==> src/rtl/somatorio_pkg.sv <==
// Shared definitions for the summation accumulator and its step counter:
// FSM state encoding, default widths and the counter preset helper.
package somatorio_pkg;

    typedef enum logic [2:0] {
        IDLE  = 3'd0,
        LOAD  = 3'd1,
        ACCUM = 3'd2,
        CHECK = 3'd3,
        DONE  = 3'd4
    } state_t;

    localparam int DEF_DATA_W = 8;
    localparam int DEF_SUM_W  = 12;
    localparam int DEF_N_OPS  = 8;

    // The step counter is preset to one less than the operand count.
    localparam int CNT_PRESET = DEF_N_OPS - 1;

    function automatic int cnt_preset(input int n_ops);
        return n_ops - 1;
    endfunction

endpackage

==> src/rtl/somatorio_acc.sv <==
// Sequencing accumulator: presets the step counter, sums N_OPS operands over a
// valid/ready handshake and cross-checks the counter zero flag at the end.
module somatorio_acc
    import somatorio_pkg::*;
#(
    parameter int DATA_W = DEF_DATA_W,
    parameter int SUM_W  = DEF_SUM_W,
    parameter int N_OPS  = DEF_N_OPS
) (
    input  logic              clk,
    input  logic              rst,
    input  logic              start,
    input  logic              in_valid,
    input  logic [DATA_W-1:0] in_data,
    output logic              in_ready,
    output logic              cnt_set,
    output logic              cnt_dec,
    input  logic              cnt_zero,
    output logic [SUM_W-1:0]  sum,
    output logic              done,
    output logic              busy,
    output logic              err
);

    localparam int OPC_W = $clog2(N_OPS + 1);
    localparam logic [OPC_W-1:0] LAST_IDX = OPC_W'(cnt_preset(N_OPS));

    state_t             state;
    state_t             next_state;
    logic [SUM_W-1:0]   acc;
    logic [OPC_W-1:0]   op_cnt;
    logic               accept;
    logic               last_accept;

    assign accept      = in_valid && (state == ACCUM);
    assign last_accept = accept && (op_cnt == LAST_IDX);

    always_ff @(posedge clk or posedge rst) begin
        if (rst) begin
            state <= IDLE;
        end else begin
            state <= next_state;
        end
    end

    always_comb begin
        next_state = state;
        case (state)
            IDLE:    if (start) next_state = LOAD;
            LOAD:    next_state = ACCUM;
            ACCUM:   if (last_accept) next_state = CHECK;
            CHECK:   next_state = DONE;
            DONE:    if (start) next_state = LOAD;
            default: next_state = IDLE;
        endcase
    end

    always_comb begin
        in_ready = 1'b0;
        cnt_set  = 1'b0;
        done     = 1'b0;
        busy     = 1'b0;
        case (state)
            LOAD: begin
                cnt_set = 1'b1;
                busy    = 1'b1;
            end
            ACCUM: begin
                in_ready = 1'b1;
                busy     = 1'b1;
            end
            CHECK:   busy = 1'b1;
            DONE:    done = 1'b1;
            default: ;
        endcase
    end

    // The last accept skips its decrement so the counter lands on zero
    // exactly one cycle before CHECK samples the flag.
    always_ff @(posedge clk or posedge rst) begin
        if (rst) begin
            acc     <= '0;
            op_cnt  <= '0;
            sum     <= '0;
            err     <= 1'b0;
            cnt_dec <= 1'b0;
        end else begin
            cnt_dec <= accept && !last_accept;
            case (state)
                LOAD: begin
                    acc    <= '0;
                    op_cnt <= '0;
                    err    <= 1'b0;
                end
                ACCUM: begin
                    if (accept) begin
                        acc    <= acc + SUM_W'(in_data);
                        op_cnt <= op_cnt + OPC_W'(1);
                    end
                end
                CHECK: begin
                    err <= ~cnt_zero;
                    sum <= acc;
                end
                default: ;
            endcase
        end
    end

endmodule

==> config.mk <==
export PLATFORM = ihp-sg13g2
export DESIGN_NAME = somatorio_acc
export DESIGN_NICKNAME = d
export VERILOG_FILES = /design/src/rtl/somatorio_pkg.sv /design/src/rtl/somatorio_acc.sv
export SDC_FILE = /design/constraint.sdc
export NUM_CORES = 1
export LEC_CHECK = 0
export BUFFER_PORTS_ARGS = -buffer_cell sg13g2_buf_2
export CAP_MARGIN = 40
export CORE_MARGIN = 20
export CORE_UTILIZATION = 56
export CTS_BUF_LIST = sg13g2_buf_8
export CTS_CLUSTER_DIAMETER = 50
export DETAILED_ROUTE_END_ITERATION = 8
export PLACE_DENSITY = 0.82
export SYNTH_ARGS = -nofsm -noshare
export SYNTH_HDL_FRONTEND = slang
export SYNTH_SLANG_ARGS = --single-unit
==> constraint.sdc <==
create_clock -name clk -period 1.57 [get_ports clk]
set_input_delay 0.157 -clock clk [delete_from_list [all_inputs] [get_ports clk]]
set_output_delay 0.157 -clock clk [all_outputs]
set_load 0.05 [all_outputs]
==> results of run 1 <==
## worst max-delay path by stage
stage | from | end | depth (start not counted) | slack (ns)
3_5_place_dp | acc[0]$_DFFE_PP0P_ | acc[8]$_DFFE_PP0P_ | 8 | 0.02
6_report | acc[0]$_DFFE_PP0P_ | acc[11]$_DFFE_PP0P_ | 11 | 0.06
5_1_grt | acc[0]$_DFFE_PP0P_ | acc[8]$_DFFE_PP0P_ | 9 | -0.01
4_1_cts | acc[0]$_DFFE_PP0P_ | acc[8]$_DFFE_PP0P_ | 8 | 0.01
3_3_place_gp | in_data[0] | acc[8]$_DFFE_PP0P_ | 9 | 0.11
2_1_floorplan | acc[0]$_DFFE_PP0P_ | acc[8]$_DFFE_PP0P_ | 8 | 0.20
## cell usage after synthesis
master	instances	share of area
sg13g2_dfrbpq_1	33	0.52
sg13g2_o21ai_1	24	0.070
sg13g2_nand2_1	21	0.049
sg13g2_nor2_1	17	0.040
sg13g2_inv_1	15	0.026
sg13g2_a21oi_1	8	0.023
sg13g2_mux2_1	8	0.047
sg13g2_a22oi_1	6	0.021
sg13g2_xnor2_1	6	0.028
sg13g2_a221oi_1	5	0.023
sg13g2_nor2b_1	5	0.015
sg13g2_nor3_1	5	0.015
sg13g2_nand2b_1	4	0.012
sg13g2_xor2_1	4	0.019
sg13g2_a21o_1	3	0.012
sg13g2_buf_1	3	0.0070
sg13g2_or2_2	3	0.010
sg13g2_and2_1	2	0.0058
sg13g2_buf_4	2	0.0093
sg13g2_nand3_1	2	0.0058
sg13g2_or2_1	2	0.0058
sg13g2_or3_1	2	0.0081
sg13g2_a21oi_2	1	0.0047
sg13g2_mux2_2	1	0.0064
sg13g2_nand2_2	1	0.0035
sg13g2_nand3b_1	1	0.0041
sg13g2_nor3_2	1	0.0052
sg13g2_nor4_2	1	0.0070
## placed cells by master (no fill, tap or decap), types with 4 or more instances in the layout
| cell | count |
|---|---|
| sg13g2_dfrbpq_1 | 33 |
| sg13g2_buf_2 | 32 |
| sg13g2_o21ai_1 | 24 |
| sg13g2_inv_1 | 22 |
| sg13g2_nand2_1 | 21 |
| sg13g2_nor2_1 | 17 |
| sg13g2_buf_1 | 14 |
| sg13g2_buf_8 | 9 |
| sg13g2_a21oi_1 | 8 |
| sg13g2_mux2_1 | 8 |
| sg13g2_a22oi_1 | 6 |
| sg13g2_xnor2_1 | 6 |
| sg13g2_nor2b_1 | 5 |
| sg13g2_nor3_1 | 5 |
| sg13g2_a221oi_1 | 5 |
| sg13g2_nand2b_1 | 4 |
| sg13g2_xor2_1 | 4 |
## layout make-up
type / instances / area, sq um / share of cell area
timing repair buffer: 47 / 406.4 / 0.1092
sequential: 33 / 1617 / 0.4342
multi-input combinational: 133 / 1368 / 0.3674
clock inverter: 7 / 38.10 / 0.01023
clock buffer: 9 / 212.3 / 0.05702
inverter: 15 / 81.65 / 0.02193
## power breakdown
group          switching [uW]  internal, uW
combinational             673           392
sequential                144          1530
clock                     241           433
## stage by stage
| stage | power [uW] | TNS (ns) | worst slack [ns] |
|---|---|---|---|
| 6_report | 3416 | 0 | 0.06309 |
| 4_1_cts | 3408 | 0 | 0.009626 |
| 5_1_grt | 3585 | -0.03645 | -0.01216 |
| 2_1_floorplan | 2436 | 0 | 0.2029 |
| 3_3_place_gp | 2671 | 0 | 0.1104 |
| 3_5_place_dp | 2720 | 0 | 0.02041 |
## routing by layer
layer	vias up	track usage	part of all wire
Metal4	0	0	0.042
Metal2	682	0.1657	0.54
Metal5	-	0	0
Metal1	770	-	-
Metal3	42	0.08942	0.42
## state kept, by name (all words and copies together), names as in the netlist
| name | flops |
|---|---|
| acc | 12 |
| sum | 12 |
| op_cnt | 4 |
| state | 3 |
| cnt_dec | 1 |
| err | 1 |
## timing repair
action	CTS	global route
hold buffers	0	0
setup endpoints to repair	0	6
setup buffers	0	6
## cell families after synthesis
| group | share of synthesized area |
|---|---|
| buf+inv | 0.04249 |
| xor+xnor | 0.04657 |
| flops | 0.5187 |
| compound gates | 0.1542 |
| mux | 0.05297 |
| simple gates | 0.1851 |
## critical path, stage by stage (launching register included)
cell and delay [ns]:
sg13g2_dfrbpq_1 0.22, sg13g2_nand2_2 0.09, sg13g2_o21ai_1 0.14, sg13g2_buf_2 0.14, sg13g2_a21oi_2 0.09, sg13g2_a221oi_1 0.17, sg13g2_buf_1 0.11, sg13g2_a221oi_1 0.08
sg13g2_buf_2 0.12, sg13g2_nor3_2 0.08, sg13g2_xnor2_1 0.10, sg13g2_nor2_1 0.04
==> run_results.csv, run 1 <==
group,metric,value,unit
critical_path,worst_ep_required_time,1.62,ns
global_route,grt_max_degree,9,
sta,final_cycle_utilization_of_the_critical_path,0.9598,
critical_path,timing.reg2reg.setup_slack,0.06,ns
die,ioPinCount,31,
synth,avgSynthCellArea,16.76,sq um
sta,fanout_violations,0,
clock_tree,insertion_delay,0.17,ns
detailed_routing,drt_wl_total,5.512,mm
finish,num-fill-cells,244,
finish,antenna_fix_cells,0,
sta,final-setup-viol-count,0,
synth,ys_types,28,
global_route,globalRoute.totalOverflow,0,
clock_tree,numCtsBuffers,9,
place,post-dp-hpwl,4.238,mm
run,max_cap_viols,0,
pwr,vdd_drop_max,8637,uV
critical_path,critPathCaptureType,"flop",
min_path,hold_crit_depth,2,
min_path,hold_path_end,"state[2]$_DFFE_PP0P_",
global_route,grt_use_total,0.06138,
detailed_routing,metal4RoutedLength,230,um
sta,fmaxAchievable,663.6,MHz
place,total_of_buffers_placed_on_input_and_output_ports,30,
finish,fin_util,0.6968,
die,design.die.area,13130,sq um
clock_tree,clock_tree.root_cell,"sg13g2_buf_8",
critical_path,crit_path_start_kind,"flop",
detailed_routing,routed_via_density,6.123,
finish,drive_gt1_frac,0.2049,
die,n_tap_cell,0,
min_path,holdCritPathClass,"in -> reg",
sta,drv_slew,0,
critical_path,reg2reg_to,"acc[11]$_DFFE_PP0P_",
sta,tightestPinTransition,0.2742,ns
pwr,total_leakage_power,0.1272,uW
sta,final_hold_viol_count,0,
global_route,antenna_violations_before_repair,0,
critical_path,largest_fanout_on_the_critical_path,5,
die,dieHeight,114.6,um
sta,hold_slack,0.1409,ns
die,start_util,0.5834,
clock_tree,clock-sinks,33,
outcome,status,"finished clean",
clock_tree,cts.htree.levels,3,
critical_path,reg2reg_from,"acc[0]$_DFFE_PP0P_",
clock_tree,cts.clk_slew.worst_paths,0.03,ns
detailed_routing,ant_nets,0,
synth,post_synth_instance_area,3117,sq um
clock_tree,cts_buffer_depth,2,
synth,portion_of_the_post_synthesis_area_used_by_sequential_elements,0.5187,
place,placed_area,3426,sq um
sta,timing.max_slew.rel_slack,0.8907,
die,fp-row-count,19,
detailed_routing,wl_metal2,2.961,mm
die,dieWidth,114.6,um
detailed_routing,vias,1494,
synth,postSynthCellCount,186,
clock_tree,cts.repair.resized,0,
finish,fin_cells,244,
detailed_routing,post-route-drc-count,0,
pwr,power_density,917.5,nW/um^2
detailed_routing,metal3_length,2.320,mm
detailed_routing,drt-initial-drc-count,119,
critical_path,setup_crit_path_kind,"reg -> reg",
synth,postSynthRegisterBits,33,
finish,nets,252,
detailed_routing,avgRoutedWirePerCell,22.59,um
critical_path,rr_worst_depth,11,
critical_path,worst_ep_arrival_time,1.56,ns
global_route,first_global_vias,1434,
finish,final_cell_area,3723,sq um
clock_tree,cts_tree,"done",
die,core,5343,sq um
sta,fin_skew,0.001352,ns
sta,fin_crit_period,1.507,ns
synth,number_of_warnings_issued_by_yosys,1,
finish,synthToLayoutAreaGrowth,19.44,%
place,gp_routability_congestion,0.5063,
global_route,grt_pass1_wl,8.654,mm
detailed_routing,firstDrtPassIters,4,
place,placed_cells_incl_taps,222,
synth,syn-num-nets,199,
min_path,min-delay-start,"start",
Note: power is estimated with default switching activity, not from simulation.
==> run 2, diff against run 1 <==
Settings changed: CORE_UTILIZATION 56 to 50, CTS_BUF_LIST sg13g2_buf_8 to not set, PLACE_DENSITY 0.82 to 0.77, RECOVER_POWER set to 100.
Clock period 1.57 ns to 1.2 ns, I/O delays scaled along.
==> run 2 against run 1 <==
The flow now finishes with violations (setup timing). Global-route usage increased by 0.066 points. Routed wire length grew 6.5%. Maximum frequency increased by 12%. Final cell count up 15%. Via count grew 6.0%. Flip-flop and latch count unchanged. Worst setup slack got worse by 0.21 ns. Die area increased by 7.7%. Combinational power is 49% higher. Highest routed layer unchanged.
==> run_results.csv, run 2 (synthesis gave the netlist of run 1 again) <==
group,metric,value,unit
clock_tree,cts.htree.levels,3,
critical_path,largest_fanout_on_the_critical_path,5,
critical_path,critPathCaptureType,"flop",
finish,synthToLayoutAreaGrowth,26.13,%
clock_tree,cts_tree,"done",
critical_path,worst_ep_required_time,1.29,ns
clock_tree,cts.clk_slew.worst_paths,0.04,ns
clock_tree,clock_tree.root_cell,"sg13g2_buf_4",
sta,rsz_0062_raised_after_global_routing,"true",
finish,num-fill-cells,329,
global_route,antenna_violations_before_repair,0,
critical_path,critical_path.max_stage_delay,0.19,ns
place,placed_area,3694,sq um
clock_tree,numCtsBuffers,9,
sta,final_cycle_utilization_of_the_critical_path,1.123,
outcome,status,"complete, but fails checks",
finish,layout_top_registers,"acc x12, sum x12, op_cnt x4",
place,gp_routability_congestion,0.5000,
sta,finalWorstSetupSlack,-0.1475,ns
place,place_ws,-0.2405,ns
detailed_routing,routed_via_density,5.633,
detailed_routing,drt-initial-drc-count,103,
pwr,power_switching,1398,uW
finish,layout.cells.most_common,"sg13g2_buf_1",
finish,multiInputGateArea,1397,sq um
pwr,power.sequential.fraction,0.500,
sta,drv_slew,0,
detailed_routing,avgRoutedWirePerCell,20.90,um
global_route,grt_pass1_wl,9.626,mm
sta,timing.max_slew.rel_slack,0.9059,
global_route,grt_max_degree,9,
die,start_util,0.5238,
global_route,grt_use_total,0.06204,
sta,fin_setup_tns,-0.7767,ns
critical_path,crit_path_start_kind,"flop",
critical_path,cp_slowest_cell,"sg13g2_dfrbpq_2",
pwr,power_density,1093,nW/um^2
pwr,switching_share,0.3255,
detailed_routing,vias,1583,
detailed_routing,firstDrtPassIters,4,
pwr,power_frac_clock,0.131,
sta,fanout_violations,0,
finish,final_cell_area,3932,sq um
finish,layout.area.seq,1622,sq um
global_route,globalRoute.totalOverflow,0,
detailed_routing,drt_wl_total,5.872,mm
clock_tree,cts_buffer_depth,2,
sta,tightestPinTransition,0.2360,ns
sta,fmaxAchievable,742.1,MHz
critical_path,timing.critical_path.cells,"nand2_2, o21ai_1, buf_2, a21oi_2, a221oi_1, a21oi_1, o21ai_1, mux2_1, o21ai_1",
die,fp-row-count,20,
die,n_tap_cell,0,
run,max_cap_viols,0,
pwr,vdd_drop_max,9302,uV
finish,nets,289,
die,core,5951,sq um
critical_path,worst_ep_arrival_time,1.44,ns
detailed_routing,post-route-drc-count,0,
critical_path,setup_crit_path_kind,"reg -> reg",
min_path,holdCritPathClass,"in -> reg",
finish,antenna_fix_cells,0,
pwr,power.combinational.fraction,0.369,
die,dieHeight,119.0,um
clock_tree,insertion_delay,0.22,ns
place,total_of_buffers_placed_on_input_and_output_ports,30,
pwr,total_leakage_power,0.1411,uW
finish,drive_gt1_frac,0.1495,
finish,layout_common_cells,"66 x sg13g2_buf_1, 30 x sg13g2_dfrbpq_1, 24 x sg13g2_o21ai_1, 22 x sg13g2_inv_1, 21 x sg13g2_nand2_1",
global_route,first_global_vias,1636,
sta,final_hold_viol_count,0,
sta,final-setup-viol-count,7,
sta,fin_skew,0.006112,ns
sta,fin_crit_period,1.348,ns
detailed_routing,ant_nets,0,
place,post-dp-hpwl,4.450,mm
clock_tree,clock-sinks,33,
clock_tree,cts-hold-fix-buffers,0,
die,dieWidth,119.0,um
die,ioPinCount,31,
outcome,violations,"setup timing",
critical_path,critPathMostFrequentCell,"sg13g2_o21ai_1",
sta,hold_slack,0.05792,ns
pwr,power.internal,2898,uW
die,design.die.area,14150,sq um
==> run 2: cell types whose count changed in the layout (fill, tap and decap cells not counted), sizes merged <==
cell / delta
buf: +37
==> run 2: worst paths after layout <==
path,end,slack (ns),depth (start not counted),from
hold / removal,state[2]$_DFFE_PP0P_,0.06,2,start
hold reg to reg,sum[10]$_DFFE_PP0P_,0.28,2,sum[10]$_DFFE_PP0P_
setup / recovery,acc[8]$_DFFE_PP0P_,-0.15,9,acc[0]$_DFFE_PP0P_
setup reg to reg,acc[8]$_DFFE_PP0P_,-0.15,9,acc[0]$_DFFE_PP0P_
max in group asynchronous,acc[11]$_DFFE_PP0P_,0.52,4,rst
min in group asynchronous,sum[9]$_DFFE_PP0P_,0.15,2,rst
==> run 2: through the flow <==
step / std cells / total power [uW] / utilization
global placement: 256 / 3674 / 0.6207
CTS: 279 / 4354 / 0.6646
global route: 281 / 4553 / 0.6607
finish: 281 / 4296 / 0.6607
floorplan: 186 / 3199 / -
detailed placement: 256 / 3711 / 0.6207
==> run 2: power groups by stage <==
| stage | registers, uW | clock network [uW] | logic, uW |
|---|---|---|---|
| 2_1_floorplan | 2410 | 0 | 789 |
| 3_3_place_gp | 2150 | 0 | 1520 |
| 3_5_place_dp | 2160 | 0 | 1550 |
| 4_1_cts | 2150 | 581 | 1620 |
| 5_1_grt | 2170 | 634 | 1750 |
| 6_report | 2150 | 563 | 1590 |
==> run 2: area by class of cell <==
| class | instances | share of cell area |
|---|---|---|
| sequential | 33 | 0.4126 |
| multi-input combinational | 133 | 0.3553 |
| timing repair buffer | 84 | 0.1684 |
| clock buffer | 9 | 0.03323 |
| inverter | 15 | 0.02077 |
| clock inverter | 7 | 0.009691 |
==> run 2: what timing repair did <==
item | CTS | global route
cloned | 0 | 0
setup endpoints to repair | 9 | 12
pin swaps | 9 | 10
setup buffers | 7 | 4
gates resized for setup | 7 | 4
==> run 2: layer usage <==
layer   track usage  wire length, um  vias to the layer above
Metal3       0.1007             2592                       23
Metal2       0.1542             3162                      715
Metal1            -                -                      845
Metal4            0              117                        0
Metal5            0                0                        -
==> run 2: critical path, delay by kind of cell (launching register included) <==
family | cells | cell delay, ns
flip-flops | 1 | 0.19
AND/OR/NAND/NOR | 1 | 0.05
AO/OA/AOI/OAI | 6 | 0.66
buffers and inverters | 1 | 0.12
multiplexers | 1 | 0.19
==> run 3, diff against run 2 <==
Settings changed: REMOVE_ABC_BUFFERS set to 1.
==> run 3 against run 2 <==
The flow still finishes with violations (setup timing). Count of clock-buffer cells in the layout stayed put. Largest power group unchanged. Routed wire length is 2.3% higher. Combinational power hardly changed. Critical path depth is 1 higher. Register-to-register slack worse by 0.02 ns. First-iteration DRC count is 38% lower.
==> run_results.csv, run 3 (synthesis gave the netlist of run 1 again) <==
group,metric,value,unit
global_route,antenna_violations_before_repair,0,
place,gp_routability_congestion,0.4962,
clock_tree,cts.clk_slew.worst_paths,0.04,ns
critical_path,worst_ep_required_time,1.31,ns
outcome,status,"complete, but fails checks",
clock_tree,cts.htree.levels,3,
clock_tree,insertion_delay,0.23,ns
global_route,grt.metal4_usage,0,
critical_path,worst_ep_arrival_time,1.47,ns
sta,hold_slack,0.04554,ns
clock_tree,clock-sinks,33,
pwr,power_switching,1399,uW
die,n_tap_cell,0,
min_path,min-delay-start,"start",
finish,antenna_fix_cells,0,
finish,num-fill-cells,317,
global_route,globalRoute.totalOverflow,0,
detailed_routing,post-route-drc-count,0,
critical_path,largest_fanout_on_the_critical_path,5,
global_route,grt_pass1_wl,9.511,mm
pwr,power.combinational.fraction,0.364,
pwr,total_leakage_power,0.1457,uW
detailed_routing,ant_nets,0,
die,dieWidth,119.0,um
sta,rsz_0062_raised_after_global_routing,"true",
critical_path,setup_crit_path_kind,"reg -> reg",
sta,drv_slew,0,
sta,tightestPinTransition,0.2419,ns
finish,layout.cells.most_common,"sg13g2_buf_1",
global_route,grt_max_degree,9,
outcome,violations,"setup timing",
global_route,grt.metal3_usage,0.09306,
finish,drive_gt1_frac,0.1530,
sta,finalWorstSetupSlack,-0.1643,ns
detailed_routing,drt-initial-drc-count,64,
clock_tree,cts_buffer_depth,2,
clock_tree,cts_tree,"done",
clock_tree,numCtsBuffers,9,
global_route,grt_util_metal2,0.1683,
finish,layout_top_registers,"acc x12, sum x12, op_cnt x4",
critical_path,critPathCaptureType,"flop",
pwr,vdd_drop_max,9476,uV
finish,layout_common_cells,"64 x sg13g2_buf_1, 31 x sg13g2_dfrbpq_1, 24 x sg13g2_o21ai_1, 22 x sg13g2_inv_1, 21 x sg13g2_nand2_1",
finish,synthToLayoutAreaGrowth,25.79,%
sta,final_cycle_utilization_of_the_critical_path,1.137,
sta,final-setup-viol-count,9,
global_route,grt_use_total,0.06284,
pwr,power_frac_clock,0.134,
place,post-dp-hpwl,4.557,mm
die,dieHeight,119.0,um
sta,fin_crit_period,1.364,ns
clock_tree,clock_tree.root_cell,"sg13g2_buf_4",
run,max_cap_viols,0,
pwr,switching_share,0.3262,
place,place_ws,-0.1577,ns
global_route,first_global_vias,1569,
critical_path,crit_path_start_kind,"flop",
detailed_routing,vias,1602,
sta,fin_skew,0.005282,ns
pwr,power.internal,2889,uW
detailed_routing,firstDrtPassIters,4,
sta,timing.max_slew.rel_slack,0.9035,
die,fp-row-count,20,
detailed_routing,avgRoutedWirePerCell,21.37,um
sta,final_hold_viol_count,0,
clock_tree,cts-hold-fix-buffers,0,
place,total_of_buffers_placed_on_input_and_output_ports,30,
sta,fmaxAchievable,733.0,MHz
critical_path,reg2reg_from,"acc[1]$_DFFE_PP0P_",
sta,fanout_violations,0,
global_route,globalRoute.busiestLayer,"Metal2",
die,design.die.area,14150,sq um
pwr,power_density,1094,nW/um^2
die,ioPinCount,31,
detailed_routing,drt_wl_total,6.006,mm
detailed_routing,routed_via_density,5.701,
die,start_util,0.5238,
die,core,5951,sq um
min_path,holdCritPathClass,"in -> reg",
finish,nets,289,
critical_path,launch_point_of_the_worst_path,"acc[1]$_DFFE_PP0P_",
pwr,power.sequential.fraction,0.503,
[run 3: final timing paths]
path,end,slack (ns),depth (start not counted)
max reg2reg,acc[10]$_DFFE_PP0P_,-0.16,10
max,acc[10]$_DFFE_PP0P_,-0.16,10
max in group asynchronous,sum[3]$_DFFE_PP0P_,0.50,4
min in group asynchronous,sum[0]$_DFFE_PP0P_,0.20,2
min,state[2]$_DFFE_PP0P_,0.05,2
min reg2reg,sum[7]$_DFFE_PP0P_,0.28,2
[run 3: power groups by stage]
stage | Sequential (uW) | Clock (uW) | Combinational, uW
after floorplan | 2400 | 0 | 760
after global placement | 2160 | 0 | 1520
after detailed placement | 2160 | 0 | 1550
after CTS | 2150 | 582 | 1610
after global routing | 2190 | 623 | 1700
final | 2150 | 574 | 1560
[run 3: area by class of cell]
type                            count  area (sq um)  share of cell area
Inverter                           15         81.65             0.02082
Sequential cell                    33          1620              0.4132
Multi-Input combinational cell    133          1390              0.3545
Clock buffer                        9         130.6             0.03332
Clock inverter                      7         38.10            0.009718
Timing Repair Buffer               84         660.4              0.1684
[run 3: critical path, stage by stage, from the launching register on]
cell and delay (ns):
sg13g2_dfrbpq_2 0.20, sg13g2_a22oi_1 0.08, sg13g2_o21ai_1 0.06, sg13g2_buf_2 0.10, sg13g2_a221oi_1 0.22, sg13g2_nor4_2 0.09, sg13g2_a221oi_1 0.17, sg13g2_buf_2 0.14
sg13g2_nor2_1 0.04, sg13g2_xnor2_1 0.10, sg13g2_nor2_1 0.05
[run 3: metal layers]
| layer | share of wire | up-vias | wire length, um |
|---|---|---|---|
| Metal3 | 0.41 | 38 | 2487 |
| Metal4 | 0.033 | 0 | 198 |
| Metal5 | 0 | - | 0 |
| Metal2 | 0.55 | 721 | 3319 |
| Metal1 | - | 843 | - |
[run 3: through the flow]
stage	TNS (ns)	cells	area [sq um]	util	power (uW)
2_1_floorplan	-3.354	181	3066	-	3162
3_3_place_gp	-0.6839	260	3707	0.6229	3675
3_5_place_dp	-0.7619	260	3707	0.6229	3708
4_1_cts	-0.7826	282	3961	0.6655	4349
5_1_grt	-1.917	281	3921	0.6588	4510
6_report	-0.8930	281	3921	0.6588	4288
[run 3: timing repair]
item	CTS	global route
endpoints found under the setup margin	9	19
cloned	0	0
setup buffers	6	3
pin swaps	7	5
resized for setup	9	6
